File: src/rtl/game_ram_scheduler.sv
// Arbitrates one p1 writer and two readers (p2, vga) onto a single-port synchronous RAM.
// Tracks the highest written address plus one as word_count.
module game_ram_scheduler #(
   parameter int unsigned ADDR_W = 5,
   parameter int unsigned DATA_W = 10
) (
   input  logic              clock,
   input  logic              reset,
   input  logic              p1_req,
   input  logic [ADDR_W-1:0] p1_addr,
   input  logic [DATA_W-1:0] p1_wdata,
   output logic              p1_gnt,
   input  logic              p2_req,
   input  logic [ADDR_W-1:0] p2_addr,
   output logic              p2_gnt,
   output logic              p2_rvalid,
   input  logic              vga_req,
   input  logic [ADDR_W-1:0] vga_addr,
   output logic              vga_gnt,
   output logic              vga_rvalid,
   output logic [DATA_W-1:0] rdata,
   output logic [ADDR_W-1:0] ram_address,
   output logic [DATA_W-1:0] ram_data,
   output logic              ram_wren,
   input  logic [DATA_W-1:0] ram_q,
   output logic [ADDR_W:0]   word_count
);

   localparam logic [1:0] S_IDLE  = 2'd0;
   localparam logic [1:0] S_WRITE = 2'd1;
   localparam logic [1:0] S_READ  = 2'd2;
   localparam logic [1:0] S_DATA  = 2'd3;

   localparam logic [ADDR_W:0] CountOne = {{ADDR_W{1'b0}}, 1'b1};

   logic [1:0]        state_q, state_d;
   logic              p1_gnt_q, p1_gnt_d;
   logic              p2_gnt_q, p2_gnt_d;
   logic              vga_gnt_q, vga_gnt_d;
   logic              p2_rvalid_q, p2_rvalid_d;
   logic              vga_rvalid_q, vga_rvalid_d;
   logic [DATA_W-1:0] rdata_q, rdata_d;
   logic [ADDR_W-1:0] ram_address_q, ram_address_d;
   logic [DATA_W-1:0] ram_data_q, ram_data_d;
   logic              ram_wren_q, ram_wren_d;
   logic [ADDR_W:0]   word_count_q, word_count_d;
   // last_vga: 1 when vga was the last read served; sel_vga: owner of the read in flight
   logic              last_vga_q, last_vga_d;
   logic              sel_vga_q, sel_vga_d;

   logic              pick_vga;
   logic [ADDR_W:0]   p1_count;

   assign pick_vga = vga_req & (~p2_req | ~last_vga_q);
   assign p1_count = {1'b0, p1_addr} + CountOne;

   always_comb begin
      state_d       = state_q;
      p1_gnt_d      = 1'b0;
      p2_gnt_d      = 1'b0;
      vga_gnt_d     = 1'b0;
      p2_rvalid_d   = 1'b0;
      vga_rvalid_d  = 1'b0;
      ram_wren_d    = 1'b0;
      rdata_d       = rdata_q;
      ram_address_d = ram_address_q;
      ram_data_d    = ram_data_q;
      word_count_d  = word_count_q;
      last_vga_d    = last_vga_q;
      sel_vga_d     = sel_vga_q;

      case (state_q)
         S_IDLE: begin
            if (p1_req) begin
               state_d       = S_WRITE;
               p1_gnt_d      = 1'b1;
               ram_wren_d    = 1'b1;
               ram_address_d = p1_addr;
               ram_data_d    = p1_wdata;
               if (p1_count > word_count_q) begin
                  word_count_d = p1_count;
               end
            end else if (p2_req || vga_req) begin
               state_d       = S_READ;
               sel_vga_d     = pick_vga;
               last_vga_d    = pick_vga;
               p2_gnt_d      = ~pick_vga;
               vga_gnt_d     = pick_vga;
               ram_address_d = pick_vga ? vga_addr : p2_addr;
            end
         end
         S_WRITE: state_d = S_IDLE;
         S_READ:  state_d = S_DATA;
         S_DATA: begin
            // ram_q now holds the word addressed during S_READ
            rdata_d      = ram_q;
            p2_rvalid_d  = ~sel_vga_q;
            vga_rvalid_d = sel_vga_q;
            state_d      = S_IDLE;
         end
         default: state_d = S_IDLE;
      endcase
   end

   always_ff @(posedge clock) begin
      if (reset) begin
         state_q       <= S_IDLE;
         p1_gnt_q      <= 1'b0;
         p2_gnt_q      <= 1'b0;
         vga_gnt_q     <= 1'b0;
         p2_rvalid_q   <= 1'b0;
         vga_rvalid_q  <= 1'b0;
         rdata_q       <= '0;
         ram_address_q <= '0;
         ram_data_q    <= '0;
         ram_wren_q    <= 1'b0;
         word_count_q  <= '0;
         last_vga_q    <= 1'b1;
         sel_vga_q     <= 1'b0;
      end else begin
         state_q       <= state_d;
         p1_gnt_q      <= p1_gnt_d;
         p2_gnt_q      <= p2_gnt_d;
         vga_gnt_q     <= vga_gnt_d;
         p2_rvalid_q   <= p2_rvalid_d;
         vga_rvalid_q  <= vga_rvalid_d;
         rdata_q       <= rdata_d;
         ram_address_q <= ram_address_d;
         ram_data_q    <= ram_data_d;
         ram_wren_q    <= ram_wren_d;
         word_count_q  <= word_count_d;
         last_vga_q    <= last_vga_d;
         sel_vga_q     <= sel_vga_d;
      end
   end

   assign p1_gnt      = p1_gnt_q;
   assign p2_gnt      = p2_gnt_q;
   assign vga_gnt     = vga_gnt_q;
   assign p2_rvalid   = p2_rvalid_q;
   assign vga_rvalid  = vga_rvalid_q;
   assign rdata       = rdata_q;
   assign ram_address = ram_address_q;
   assign ram_data    = ram_data_q;
   assign ram_wren    = ram_wren_q;
   assign word_count  = word_count_q;

endmodule

File: config.mk
export PLATFORM = asap7
export DESIGN_NAME = game_ram_scheduler
export DESIGN_NICKNAME = d
export VERILOG_FILES = /design/src/rtl/game_ram_scheduler.sv
export SDC_FILE = /design/constraint.sdc
export NUM_CORES = 1
export LEC_CHECK = 0
export BUFFER_PORTS_ARGS = -buffer_cell BUFx4_ASAP7_75t_R
export CORE_MARGIN = 1.2
export CORE_UTILIZATION = 55
export CORNER = BC
export CTS_CLUSTER_SIZE = 8
export DETAILED_ROUTE_END_ITERATION = 10
export GPL_ROUTABILITY_DRIVEN = 0
export PLACE_DENSITY = 0.86
export SETUP_SLACK_MARGIN = 40.0
export SYNTH_ARGS = -nofsm -noshare
export SYNTH_HDL_FRONTEND = slang
export SYNTH_SLANG_ARGS = --single-unit
File: constraint.sdc
# times in ps, capacitances in fF
create_clock -name clock -period 280 [get_ports clock]
set_input_delay 56 -clock clock [delete_from_list [all_inputs] [get_ports clock]]
set_output_delay 56 -clock clock [all_outputs]
set_load 5 [all_outputs]
File: asap7_excerpts/config.mk
# Some lines of asap7/config.mk
# The design's config.mk overrides what is set with ?=.
export DONT_USE_CELLS          = *x1p*_ASAP7* *xp*_ASAP7*
export DONT_USE_CELLS          += SDF* ICG*
export IO_PLACER_H             ?= M4
export IO_PLACER_V             ?= M5
export PLACE_DENSITY ?= 0.60
export MIN_ROUTING_LAYER       ?= M2
export MIN_CLK_ROUTING_LAYER   ?= M4
export MAX_ROUTING_LAYER       ?= M7
File: asap7_excerpts/tech.lef
# Some lines of asap7/lef/asap7_tech_1x_201209.lef
LAYER M2
  TYPE ROUTING ;
  DIRECTION HORIZONTAL ;
  WIDTH 0.018 ;
  PITCH 0.045 0.036 ;
END M2
LAYER M3
  TYPE ROUTING ;
  DIRECTION VERTICAL ;
  PITCH 0.036 ;
  WIDTH 0.018 ;
END M3
LAYER M4
  TYPE ROUTING ;
  DIRECTION HORIZONTAL ;
  PITCH 0.048 ;
  WIDTH 0.024 ;
END M4
LAYER M5
  TYPE ROUTING ;
  DIRECTION VERTICAL ;
  PITCH 0.048 ;
  WIDTH 0.024 ;
END M5
LAYER M6
  TYPE ROUTING ;
  DIRECTION HORIZONTAL ;
  PITCH 0.064 ;
  WIDTH 0.032 ;
END M6
LAYER M7
  TYPE ROUTING ;
  DIRECTION VERTICAL ;
  PITCH 0.064 ;
  WIDTH 0.032 ;
  TYPE ROUTING ;
  DIRECTION VERTICAL ;
END M7
# Some lines of asap7/lef/asap7sc7p5t_28_R_1x_220121a.lef
SITE asap7sc7p5t
  CLASS CORE ;
  SIZE 0.054 BY 0.270 ;
END asap7sc7p5t
File: asap7_excerpts/setRC.tcl
# Some lines of asap7/setRC.tcl
# Resistance in kohm and capacitance in fF, per um of wire. Final timing uses extracted values instead.
set_layer_rc -layer M2 -resistance 4.62311E-02 -capacitance 1.84542E-01
set_layer_rc -layer M3 -resistance 3.63251E-02 -capacitance 1.53955E-01
set_layer_rc -layer M4 -resistance 2.03083E-02 -capacitance 1.89434E-01
set_layer_rc -layer M5 -resistance 1.93005E-02 -capacitance 1.71593E-01
set_layer_rc -layer M6 -resistance 1.18619E-02 -capacitance 1.76146E-01
set_layer_rc -layer M7 -resistance 1.25311E-02 -capacitance 1.47030E-01
set_wire_rc -signal -resistance 3.23151E-02 -capacitance 1.73323E-01
set_wire_rc -clock -resistance 5.13971E-02 -capacitance 1.44549E-01
File: asap7_excerpts/cells.lib
/* Parts of the Liberty data used for synthesis and timing (excerpt, values as in the source). It
   holds, for a selection of cell families, the type with the most total area after synthesis of run
   1. It also covers part of the worst setup path after synthesis of run 1. Some of that path's arcs
   have their delay table, in full. All files have the units and conditions of the first. Everything
   else is left out. */
/* asap7/lib/NLDM/asap7sc7p5t_AO_RVT_FF_nldm_211120.lib.gz */
library (asap7sc7p5t_AO_RVT_FF_nldm_211120) {
  delay_model : table_lookup;
  capacitive_load_unit (1,ff);
  leakage_power_unit : "1pW";
  time_unit : "1ps";
  voltage_unit : "1V";
  nom_temperature : 0;
  nom_voltage : 0.77;
  operating_conditions (PVT_0P77V_0C) {
    process : 1;
    temperature : 0;
    voltage : 0.77;
  }
  cell (AOI211x1_ASAP7_75t_R) {
    area : 0.17496;
    leakage_power () {
      value : 49.4074;
    }
    pin (Y) {
      direction : output;
      function : "(!A1 * !B * !C) + (!A2 * !B * !C)";
    }
    pin (A1) {
      direction : input;
      capacitance : 0.91577;
    }
    pin (A2) {
      direction : input;
      capacitance : 0.997;
    }
    pin (B) {
      direction : input;
      capacitance : 0.975073;
    }
    pin (C) {
      direction : input;
      capacitance : 1.05968;
    }
  }
}
/* asap7/lib/NLDM/asap7sc7p5t_INVBUF_RVT_FF_nldm_220122.lib.gz */
library (asap7sc7p5t_INVBUF_RVT_FF_nldm_211120) {
  lu_table_template (delay_template_7x7_x1) {
    variable_1 : input_net_transition;
    variable_2 : total_output_net_capacitance;
  }
  cell (BUFx6f_ASAP7_75t_R) {
    area : 0.1458;
    pin (Y) {
      direction : output;
      function : "A";
      timing () {
        related_pin : "A";
        timing_sense : positive_unate;
        timing_type : combinational;
        cell_rise (delay_template_7x7_x1) {
          index_1 ("5, 10, 20, 40, 80, 160, 320");
          index_2 ("2.88, 5.76, 11.52, 23.04, 46.08, 92.16, 184.32");
          values ( \
            "11.1796, 12.8783, 15.8158, 21.211, 31.6714, 52.4367, 93.878", \
            "12.7552, 14.4453, 17.3573, 22.7503, 33.1754, 54.0266, 95.4381", \
            "15.2904, 17.0001, 19.9247, 25.3504, 35.7968, 56.5456, 97.9057", \
            "18.7636, 20.5212, 23.5191, 28.9429, 39.4394, 60.216, 101.649", \
            "23.2679, 25.1298, 28.2278, 33.6601, 44.03, 64.9119, 106.453", \
            "28.7549, 30.8306, 34.1025, 39.6278, 50.11, 70.8639, 112.367", \
            "34.8474, 37.2272, 40.9109, 46.8083, 57.3144, 77.7961, 119.399" \
          );
        }
      }
    }
    pin (A) {
      direction : input;
      capacitance : 1.33316;
    }
  }
  cell (INVx1_ASAP7_75t_R) {
    area : 0.04374;
    leakage_power () {
      value : 32.6162;
    }
    pin (Y) {
      direction : output;
      function : "!A";
    }
    pin (A) {
      direction : input;
      capacitance : 0.683716;
    }
  }
}
/* asap7/lib/NLDM/asap7sc7p5t_OA_RVT_FF_nldm_211120.lib.gz */
library (asap7sc7p5t_OA_RVT_FF_nldm_211120) {
  lu_table_template (delay_template_7x7_x1) {
    variable_1 : input_net_transition;
    variable_2 : total_output_net_capacitance;
  }
  cell (OA211x2_ASAP7_75t_R) {
    area : 0.11664;
    leakage_power () {
      value : 109.87;
    }
    pin (Y) {
      direction : output;
      function : "(A1 * B * C) + (A2 * B * C)";
      timing () {
        related_pin : "A2";
        timing_sense : positive_unate;
        timing_type : combinational;
        cell_rise (delay_template_7x7_x1) {
          index_1 ("5, 10, 20, 40, 80, 160, 320");
          index_2 ("1.44, 2.88, 5.76, 11.52, 23.04, 46.08, 92.16");
          values ( \
            "18.9111, 21.8162, 26.5838, 34.8816, 50.3888, 80.7696, 141.318", \
            "20.1129, 22.9737, 27.7527, 36.0549, 51.5741, 81.9599, 142.505", \
            "22.9453, 25.7867, 30.5321, 38.8452, 54.363, 84.7548, 145.299", \
            "27.1119, 30.025, 34.8583, 43.2293, 58.7488, 89.155, 149.69", \
            "32.6219, 35.5712, 40.3539, 48.7718, 64.4179, 94.6897, 155.235", \
            "39.4536, 42.5448, 47.4759, 55.8553, 71.3019, 101.83, 162.8", \
            "46.9793, 50.5688, 55.9108, 64.4178, 79.9868, 110.3, 170.976" \
          );
        }
      }
    }
    pin (A1) {
      direction : input;
      capacitance : 0.541166;
    }
    pin (A2) {
      direction : input;
      capacitance : 0.570419;
    }
    pin (B) {
      direction : input;
      capacitance : 0.437017;
    }
    pin (C) {
      direction : input;
      capacitance : 0.447261;
    }
  }
}
/* asap7/lib/NLDM/asap7sc7p5t_SIMPLE_RVT_FF_nldm_211120.lib.gz */
library (asap7sc7p5t_SIMPLE_RVT_FF_nldm_250407) {
  cell (OR2x2_ASAP7_75t_R) {
    area : 0.08748;
    cell_leakage_power : 106.799;
    leakage_power () {
      value : 106.799;
    }
    pin (Y) {
      direction : output;
      function : "(A) + (B)";
    }
    pin (A) {
      direction : input;
      capacitance : 0.574119;
    }
    pin (B) {
      direction : input;
      capacitance : 0.572042;
    }
  }
}
/* asap7/lib/NLDM/asap7sc7p5t_SEQ_RVT_FF_nldm_220123.lib */
library (asap7sc7p5t_SEQ_RVT_FF_nldm_220123) {
  cell (DFFHQNx1_ASAP7_75t_R) {
    area : 0.2916;
    leakage_power () {
      value : 150.698;
    }
    pin (QN) {
      direction : output;
      function : "IQN";
    }
    pin (CLK) {
      direction : input;
      capacitance : 0.52201;
    }
    pin (D) {
      direction : input;
      capacitance : 0.62135;
    }
    ff (IQN,IQNN) {
      clocked_on : "CLK";
      next_state : "!D";
    }
  }
}
# Word level (Yosys, flattened, before mapping)
# Cells that the tools add are included.
[classes]
add_sub_neg = 1
mul = 0
div = 0
magnitude_cmp = 1
eq_ne = 4
shifts = 0
n_mux = 7
bitwise = 10
reduce_logical = 11
[ops]
columns = ["operator", "count"]
rows = [
  ["2-to-1 mux 5 bit", 3],
  ["inverter 1 bit", 8],
  ["adder 5 x 1 -> 6 bit, second input constant", 1],
  ["greater-than comparator 6 bit", 1],
  ["one-hot mux 2 bit (3 select lines)", 1],
  ["AND reduction 3 bit", 2],
  ["OR reduction 2 bit", 3],
  ["== test 2 bit, second input constant", 2],
  ["2-to-1 mux 2 bit", 2],
  ["AND reduction 2 bit", 2],
  ["OR reduction 4 bit", 1],
  ["inequality test 3 bit, second input constant", 1],
  ["== test 2 x 1 -> 1 bit, second input constant", 1],
  ["zero test 2 bit", 1],
  ["nonzero test 2 bit", 1],
  ["AND 1 bit", 1],
  ["logical OR 1 bit", 1],
  ["2-to-1 mux 1 bit", 1],
  ["OR 1 bit", 1],
]
[totals]
reg_bits = 40
latch_bits = 0
mem_bits_rw = 0
mem_bits_ro = 0
out_inout_bits = 37
wordCells = 46
memories = 0

# Longest topological paths before layout
# Gate-level depths: netlist of run 1.
[logic_depth]
word_depth = 6
ltp_mapped = 7
mapped_depth_nobuf = 5

# Worst setup path before layout of run 1
# No wires, ideal clock.
[synth_timing]
path_type = "input -> register"
start = "input port p1_addr[2]"
end = "register word_count_q[5] (netlist: word_count[5])"
arrival_time_ps = 189.0
required_time_ps = 264.9
setup_slack_ps = 75.9
path_stages = 7
path_cell_list = "BUFx6f > AND5x1 > OA211x2 > OA211x2 > BUFx6f > AO21x2 > AO22x2"
[synth_via]
elab_chain_cells = 3
[synth_rtl]
columns = ["item", "line", "source"]
rows = [
  ["from (decl)", "10", "input logic [ADDR_W-1:0] p1_addr,"],
  ["adder 5 x 1 -> 6 bit *", "55", "assign p1_count = {1'b0, p1_addr} + CountOne;"],
  ["greater-than comparator 6 bit", "80", "if (p1_count > word_count_q) begin"],
  ["AND reduction 3 bit (no source line)", "--", ""],
  ["to (signal assigned)", "131", "word_count_q <= word_count_d;"],
  ["to (decl)", "46", "logic [ADDR_W:0] word_count_q, word_count_d;"],
]
# Every way passes the cells marked *; elsewhere a longest branch is shown, timed or not.
# A chain may end at the register's enable or synchronous reset.

# Final worst setup path of run 1
[layout_timing]
start = "input port p1_req"
end = "register word_count_q[4] (netlist: word_count[4])"
[layout_via]
elab_chain_cells = 1
[layout_rtl]
columns = ["item", "line", "source"]
rows = [
  ["from (decl)", "9", "input logic p1_req,"],
  ["AND reduction 3 bit (no source line)", "--", ""],
]
# No other way between the ends.

# The excerpt's cells in the synthesized netlist of run 1
[synth_cell_usage]
columns = ["cell_type", "count", "total_area_um2"]
rows = [
  ["DFFHQNx1", 40, 11.664],
  ["OA211x2", 33, 3.849],
  ["INVx1", 46, 2.012],
  ["AOI211x1", 9, 1.575],
  ["OR2x2", 15, 1.312],
  ["BUFx6f", 4, 0.583],
  ["other types (23)", 83, 8.004],
  ["all cells", 230, 29.000],
]

# Worst setup path after synthesis of run 1, arc by arc
# No wires, ideal clock.
[synth_path_start]
path_type = "input -> register"
input_arrival_ps = 56.0
[synth_arcs]
columns = ["cell_type", "pins", "edges", "in_slew_ps", "fanout", "load_fF", "arc_delay_ps", "t_out_ps"]
rows = [
  ["BUFx6f", "A -> Y", "rise -> rise", 0.0, 8, 5.24, 11.0, 67.0],
  ["AND5x1", "C -> Y", "rise -> rise", 8.6, 2, 1.15, 29.9, 96.9],
  ["OA211x2", "A2 -> Y", "rise -> rise", 14.8, 1, 0.45, 19.5, 116.4],
  ["OA211x2", "C -> Y", "rise -> rise", 7.4, 1, 1.33, 20.3, 136.7],
  ["BUFx6f", "A -> Y", "rise -> rise", 10.0, 6, 5.16, 14.1, 150.8],
  ["AO21x2", "A1 -> Y", "rise -> rise", 8.5, 6, 5.01, 21.4, 172.2],
  ["AO22x2", "B1 -> Y", "rise -> rise", 18.8, 1, 0.62, 16.8, 189.0],
]
[synth_capture]
arrival_time_ps = 189.0
required_time_ps = 264.9
setup_slack_ps = 75.9

==> run metrics, run 1 <==
global-route wire length before repair 938 um; first drt pass iteration count 2; dpl cell area between 30 and 40 um2; Num Clock Sinks 40; start point of the critical path p1_req; antenna diode count 0; post-DP HPWL about 460 um; CP Capture Type flop; Setup crit start kind input pin; Mapped Area roughly 29 um2; Setup-failing EPs final 0; most frequent cells in the layout BUFx4, INVx1, DFFHQNx1; Post-DRT Antenna Nets 0; Total Routing Usage GR under 10%; Hold Crit Start reset; Synth Register Bits 40; largest net degree at the start of global routing 35; clk slew on worst S/H paths between 20 and 25 ps; max cap viols 0; # IOs between 70 and 80; Die Ht 9.66 um; M2 Usage GRT ~18%; Ys Warns 1; M3 wire length 251 um; DRT M2 WL ~220 um; Period minus WS final between 150 and 200 ps; total clock buffers created by CTS 5; syn nets 270; Worst Skew 2.50 ps; DRT iter0 DRCs 59; starting density of the core between 50% and 60%; Hold Fails Final Rpt 0; Nets 340; worst skew pair latency between 30 and 40 ps; full die area between 90 and 100 um2; layer with the highest usage M2; Distinct cells, synth 29; row cnt 26; synth-to-layout area growth 30.1%; cts hold-fix bufs 0; Mean Syn Cell Area about 0.13 um2; Slew @ Worst Pin ~140 ps; vias in the first global route around 2100; DRC Markers 0; Synth area leader DFFHQNx1; Final Slew Violations 0; Die X-Extent roughly 9.7 um; setup_tns 0 ps; Design Power ~540 uW; critical path class in2reg; buffers added on ports 76; grt M3 use 13.6%; Vias/cell 6.42; Root Driver BUFx2; dominant cells by area after synthesis DFFHQNx1, OA211x2, INVx1; WHS Path Cells 2; Post-CTS Setup Repair Bufs 0; M4 Resource Use GR 3.78%; Pleak approximately 0.024 uW; Cell Pwr Density 14400 nW/um2; wire per inst around 1.7 um; gr ovfl total 0; post-route cell area between 30 and 40 um2; routed via count 2260; buffer depth of the longest clock path 2; fmax about 5200 MHz; PostCTS Resize Cnt 0; Synth Instances 230; Worst slew margin 56.1%; Req. time, crit path 306 ps; type of the worst min-delay path in2reg; IR drop worst, VDD 0.00321 V; RSZ-0062 raised after global routing no; DR WL M4 70 um; post-layout util 74.8%; post-synthesis sequential area ratio between 40% and 50%; period utilization just under 70%; critical path arrival ~220 ps; Critical R2R Launch state_q[1]$_SDFFE_PP0P_; reg2reg path depth 5; H-tree depth 2; commonest non-fill, non-tap cell in the layout BUFx4; worst-path maximum fanout 13; CTS tree done; Total Wirelength between 500 and 600 um; Core ar. a little over 50 um2; status finished, final reports clean; layout cell share with drive strength beyond 1 52.3%; top-area cell type share of the netlist area approximately two fifths
[state kept, by name, indices dropped and copies added (netlist names)]
register     flops
last_vga_q       1
vga_rvalid       1
p2_rvalid        1
state_q          2
sel_vga_q        1
ram_address      5
word_count       6
vga_gnt          1
p2_gnt           1
rdata           10
ram_data        10
ram_wren         1
[stage by stage]
step	worst slack, ps	instances	hold WS, ps
after global routing	81.4	352	30.0
after global placement	46.7	345	39.5
after CTS	89.9	352	31.0
after floorplan	75.9	230	37.6
final	87.5	352	31.4
after detailed placement	45.3	345	40.0
[layer usage]
layer	share of wire (%)	vias to the layer above
M7	0	-
M6	0	0
M5	6.8	0
M4	12	43
M3	43	157
M2	38	1153
M1	-	907
[power by group]
part           total [uW]  switching, uW  internal [uW]
clock                 120           66.8           52.8
combinational         174           85.0           89.2
sequential            249           10.3            239
total                 543            162            381
[critical path: stages]
cell      delay [ps]
BUFx4             22
AND3x4            29
OA211x2           30
OA211x2           36
AO21x2            30
AOI211x1          13
[cell usage after synthesis, drive strengths merged]
cell type  instances
NAND2              8
AO32               1
MAJ                1
OR5                1
AO21              16
AOI21              2
AND4               2
DFFHQN            40
AND3               6
AND5               1
AO22               1
OA21               1
INV               46
BUF               16
OA211             33
OR3               13
OAI21              2
AO221              1
XOR2               1
XNOR2              3
AOI211             9
OR2               15
AND2              11
[cell type report]
class	count	area, um2
multi-input cells	128	13.9
fillers	271	12.7
flip-flops and latches	40	11.7
repair buffers	79	8.02
inverters	46	2.01
well taps	52	1.52
clock buffers	7	0.671
[final timing paths]
check	slack (ps)	end
worst max-delay path	87	word_count[4]$_SDFFE_PP0P_
worst min-delay path	31	sel_vga_q$_SDFFE_PP0P_
worst max register to register	88	word_count[4]$_SDFFE_PP0P_
worst min register to register	41	p2_rvalid$_SDFF_PP0_
[cells by family (layout without fill, tap and decap cells)]
family	after synthesis	after routing	synth area share, %
DFF	40	40	40.2
buffers and inverters	62	132	12.0
and+or+nand+nor	57	57	18.0
xor gates and xnor gates	4	4	2.26
adders and majority gates	1	1	0.452
AOI/OAI and AO/OA	66	66	27.0
(Power assumes the default switching activity.)
==> run 2, diff against run 1 <==
ABC_AREA = 1   (was default)
CORE_UTILIZATION = 52   (was 55)
PLACE_DENSITY = 0.82   (was 0.86)
clock period = 190 ps   (was 280 ps; I/O delays follow)
==> run 2 against run 1 <==
Sequential power rose by 44%. Clock skew rose by 0.89 ps. Hold slack got worse by 17 ps. First-iteration DRC count fell by 71%. Final area rose by 19%. Synthesized cell count rose by 8.3%. Global-route usage rose by 0.086 points. Via count rose by 9.3%. Critical path depth rose by 2. Final cell count rose by 18%. Largest cell class unchanged.
==> run metrics, run 2 <==
status finished, final reports clean; ys async rst share 0%; Synth Instances 249; RSZ-0062 raised after global routing yes; layout cell share with drive strength beyond 1 ~56%; M4 Resource Use GR ~3.6%; full die area about 100 um2; post-synthesis sequential area ratio 38.3%; buffer depth of the longest clock path 2; antenna diode count 0; Period minus WS final roughly 160 ps; Layout fillers ~280; syn nets 289; M2 Usage GRT a little under a fifth; Post-synth top cells INVx1, OA21x2, DFFHQNx1; Mapped Area about 30 um2; Die Ht roughly 10 um; max cap viols 0; commonest non-fill, non-tap cell in the layout OA21x2; Hold Fails Final Rpt 0; Req. time, crit path 222 ps; Mean Syn Cell Area ~0.12 um2; Switching Power ~280 uW; Num Clock Sinks 40; gr ovfl total 0; Final Slew Violations 0; worst hold slack roughly 15 ps; critical path class reg2reg; worst-path maximum fanout 5; CTS tree done; Synth area leader DFFHQNx1; synth-to-layout area growth 47.3%; post-DP HPWL 490 um; vias in the first global route between 2000 and 2500; first drt pass iteration count 2; Setup-failing EPs final 0; wire per inst 1.58 um; Setup crit start kind flop; cts hold-fix bufs 0; Worst slew margin between 80% and 90%; Total Routing Usage GR 8.07%; clock power share approximately a fifth; total clock buffers created by CTS 5; grt M3 use roughly 15%; commonest register cell after synthesis DFFHQNx1; Synth Register Bits 40; Logic pwr share 36.8%; buffers added on ports 76; row cnt 27; period utilization between 80% and 90%; layer with the highest usage M2; IR drop worst, VDD 0.00484 V; Worst Skew approximately 3.4 ps; dominant cells by area after synthesis DFFHQNx1, OA21x2, INVx1; most frequent cell after synthesis INVx1; top-area cell type share of the netlist area a little under two fifths; global-route wire length before repair approximately 1000 um; Ys Warns 1; critical path arrival ~190 ps; Core ar. around 55 um2; Slew @ Worst Pin between 50 and 60 ps; DRT iter0 DRCs 17; Die X-Extent 10.0 um; CP Capture Type flop; Nets ~400; switch share roughly a third; Distinct cells, synth 22; most frequent cells in the layout OA21x2, INVx1, BUFx4; Cell Pwr Density around 19000 nW/um2; Post-DRT Antenna Nets 0; Root Driver BUFx2; starting density of the core between 50 and 60%; Total Wirelength between 600 and 700 um; routed via count between 2000 and 2500; worst skew pair latency between 40 and 50 ps; internal power 563 uW; Vias/cell 5.94; clk slew on worst S/H paths between 20 and 30 ps; # IOs a little under 80; Pleak 0.0314 uW; post-layout util ~81%; DRC Markers 0; type of the worst min-delay path in2reg; H-tree depth 2; Reg power frac roughly 43%; fmax between 6000 and 7000 MHz; largest net degree at the start of global routing 23
-- run 2: cells by family after synthesis --
| group | Yosys count | share of synthesized area (%) |
|---|---|---|
| DFF | 40 | 38.3 |
| and+or+nand+nor | 46 | 15.7 |
| buffers and inverters | 71 | 12.0 |
| xor gates and xnor gates | 3 | 1.58 |
| AOI/OAI and AO/OA | 89 | 32.3 |
-- run 2: layer usage --
layer | up-vias | part of all wire, % | wire [um]
M3 | 144 | 47 | 307
M1 | 1012 | - | -
M5 | 0 | 4.3 | 28
M7 | - | 0 | 0
M2 | 1277 | 39 | 254
M6 | 0 | 0 | 0
M4 | 38 | 10 | 67
-- run 2: final cells by class --
class                           instances  area, um2  area share, %
Clock buffer                            6      0.481           1.07
Clock inverter                          2      0.175          0.390
Inverter                               60       2.89           6.44
Multi-Input combinational cell        138       15.4           34.3
Sequential cell                        40       11.7           26.1
Tap cell                               54       1.57           3.51
Timing Repair Buffer                  116       12.7           28.3
-- run 2: stage by stage --
| step | cell area, um2 | setup WS (ps) | TNS [ps] | total power, uW | instances |
|---|---|---|---|---|---|
| 2_1_floorplan | 31.1 | 14.3 | 0 | 555 | 249 |
| 3_3_place_gp | 40.0 | -3.42 | -16.3 | 631 | 378 |
| 3_5_place_dp | 40.0 | -4.89 | -22.8 | 633 | 378 |
| 4_1_cts | 42.8 | 35.6 | 0 | 821 | 404 |
| 5_1_grt | 44.8 | 28.6 | 0 | 866 | 416 |
| 6_report | 44.8 | 33.2 | 0 | 841 | 416 |
-- run 2: timing repair --
action | 4_1_cts | 5_1_grt
setup buffers | 18 | 12
resized for setup | 28 | 38
endpoints found under the hold margin | 0 | 0
pin swaps | 10 | 10
setup endpoints to repair | 34 | 43
-- run 2: power groups by stage --
stage	Clock [uW]	Combinational, uW	Sequential, uW
3_5_place_dp	0	260	373
6_report	172	309	359
5_1_grt	183	322	361
4_1_cts	174	288	359
3_3_place_gp	0	259	373
2_1_floorplan	0	184	372
-- run 2: worst max-delay path: stages (launching register included) --
cell,delay (ps)
DFFHQNx1,45
INVx2,10
BUFx6f,14
NOR3x1,11
AOI21x1,12
NAND2x1,9
AOI21x1,25
OAI21x1,12
AOI21x1,10
-- run 2: path summary, 6_finish.rpt --
check	cells past startpoint	slack (ps)	end	start
worst max register to register	8	33	word_count[3]$_SDFFE_PP0P_	word_count[2]$_SDFFE_PP0P_
worst min register to register	1	39	last_vga_q$_SDFFE_PP1P_	last_vga_q$_SDFFE_PP1P_
worst min-delay path	2	15	ram_data[1]$_SDFFE_PP0P_	p1_wdata[1]
worst max-delay path	8	33	word_count[3]$_SDFFE_PP0P_	word_count[2]$_SDFFE_PP0P_
==> run 3, diff against run 2 <==
ABC_AREA = 0   (was 1)
CORE_UTILIZATION = 51   (was 52)
PLACE_DENSITY = 0.81   (was 0.82)
clock period = 145 ps   (was 190 ps; I/O delays follow)
==> run 3 against run 2 <==
The flow now finishes with violations (negative setup slack). Final cell count shrank 4.3%. Sequential power grew 34%. Clock skew grew 0.41 ps. Power grew 36%. Via count shrank 1.8%. Count of clock-buffer cells in the layout grew 2. Largest cell class unchanged. Highest routed layer unchanged.
==> run metrics, run 3 (synthesis results as in run 1) <==
status finished with violations; failing checks negative setup slack; Nets 383; Worst slew margin between 80% and 90%; Die Ht approximately 9.9 um; global-route wire length before repair 1040 um; Period minus WS final about 170 ps; Cell Pwr Density between 20000 and 30000 nW/um2; most frequent cells in the layout BUFx3, BUFx4, BUFx6f, DFFHQNx1, OA211x2; Core ar. about 54 um2; Setup crit start kind flop; Pleak 0.0312 uW; Hold Fails Final Rpt 0; full die area a little under 100 um2; worst skew pair latency between 30 and 40 ps; CP max-delay cell DFFHQNx2; DRT M2 WL 259 um; routed via count ~2400; layout cell share with drive strength beyond 1 between 60% and 70%; Worst Skew between 3 and 4 ps; Setup-failing EPs final 26; Design Power 1140 uW; vias in the first global route approximately 2300; Critical Path Most Common Cell OA211x2; starting density of the core roughly 53%; Req. time, crit path 173 ps; buffers added on ports 76; Post-DRT Antenna Nets 0; Critical R2R Launch state_q[0]$_SDFFE_PP0P_; DRT iter0 DRCs 57; M3 wire length between 300 and 400 um; Slew @ Worst Pin 58.9 ps; Vias/cell between 6 and 7; first drt pass iteration count 4; antenna diode count 0; Hold Crit Start reset; Layout fillers roughly 260; start point of the critical path state_q[0]$_SDFFE_PP0P_; fmax about 5800 MHz; Die X-Extent roughly 9.9 um; gr ovfl total 0; clk slew on worst S/H paths ~27 ps; row cnt 27; max cap viols 0; CTS tree done; buffer depth of the longest clock path 2; total clock buffers created by CTS 5; synth-to-layout area growth 50.4%; worst-path maximum fanout 6; largest net degree at the start of global routing 35; DR WL M4 around 60 um; RSZ-0062 raised after global routing yes; Root Driver BUFx2; DRC Markers 0; CP Capture Type flop; critical path arrival 200 ps; Total Routing Usage GR between 8 and 9%; PnR worst setup slack -26.8 ps; Final Slew Violations 0; type of the worst min-delay path in2reg; # IOs 77; commonest non-fill, non-tap cell in the layout BUFx3; Total Wirelength about 670 um; post-layout util 80.3%; wire per inst ~1.7 um; critical path class reg2reg; CP max stage delay around 47 ps; post-DP HPWL just under 500 um; Finished Layout Cells about 400; IR drop worst, VDD 0.00605 V; period utilization 118%; post-placement cell count approximately 370; post-place setup slack -32.0 ps; H-tree depth 2; CP cell instances AND3x4 > OA211x2 > OA211x2 > AO21x2 > AOI211x1; worst hold slack about 12 ps; Num Clock Sinks 40
[run 3: changes by cell type in the layout (fill, tap and decap cells not counted), sizes merged, moves of 9 or more]
cell | before | now
AOI211 | 0 | 9
AOI21 | 12 | 2
OR3 | 0 | 13
OA211 | 1 | 33
OAI21 | 16 | 3
NAND2 | 18 | 8
INV | 62 | 46
NOR2 | 10 | 0
OR2 | 0 | 15
OA21 | 47 | 1
[run 3: routing by layer]
layer / vias up / GRT usage (%) / part of all wire [%]
M7: - / 0 / 0
M4: 44 / 3.58 / 9.0
M6: 0 / 0 / 0
M1: 996 / - / -
M2: 1246 / 17.5 / 39
M3: 140 / 15.7 / 47
M5: 0 / 3.16 / 5.4
[run 3: final cells by class]
cell class              instances  area (um2)  area share (%)
flip-flops and latches         40        11.7            26.8
multi-input cells             129        14.0            32.2
inverters                      46        2.29            5.25
well taps                      54        1.57            3.61
repair buffers                121        13.4            30.6
clock buffers                   8       0.671            1.54
[run 3: worst paths after layout]
check	slack [ps]	end	cells past startpoint
worst max-delay path	-27	word_count[0]$_SDFFE_PP0P_	5
worst min-delay path	12	sel_vga_q$_SDFFE_PP0P_	3
worst max register to register	-27	word_count[0]$_SDFFE_PP0P_	5
worst min register to register	44	p2_rvalid$_SDFF_PP0_	1
[run 3: stage by stage]
stage                     TNS, ps  cell area [um2]
final                        -409             43.6
after CTS                    -389             42.6
after floorplan              -262             29.3
after global placement       -393             38.9
after global routing         -551             43.6
after detailed placement     -411             38.9
[run 3: worst max-delay path, delay by kind of cell (launching register included)]
| family | cells | cell delay [ps] |
|---|---|---|
| flops | 1 | 47 |
| simple gates | 1 | 20 |
| compound gates | 4 | 92 |
[run 3: repair_timing]
item / 4_1_cts / 5_1_grt
setup buffers: 13 / 9
endpoints found under the hold margin: 0 / 1
hold buffers: 0 / 1
gates resized for setup: 82 / 8
pin swaps: 3 / 2
gates cloned: 1 / 0
setup endpoints to repair: 76 / 77
[run 3: where the power goes]
part           total [uW]  switching (uW)  internal (uW)
clock network         221             133           88.4
logic                 439             194            246
registers             481            19.5            462
total                1140             346            796
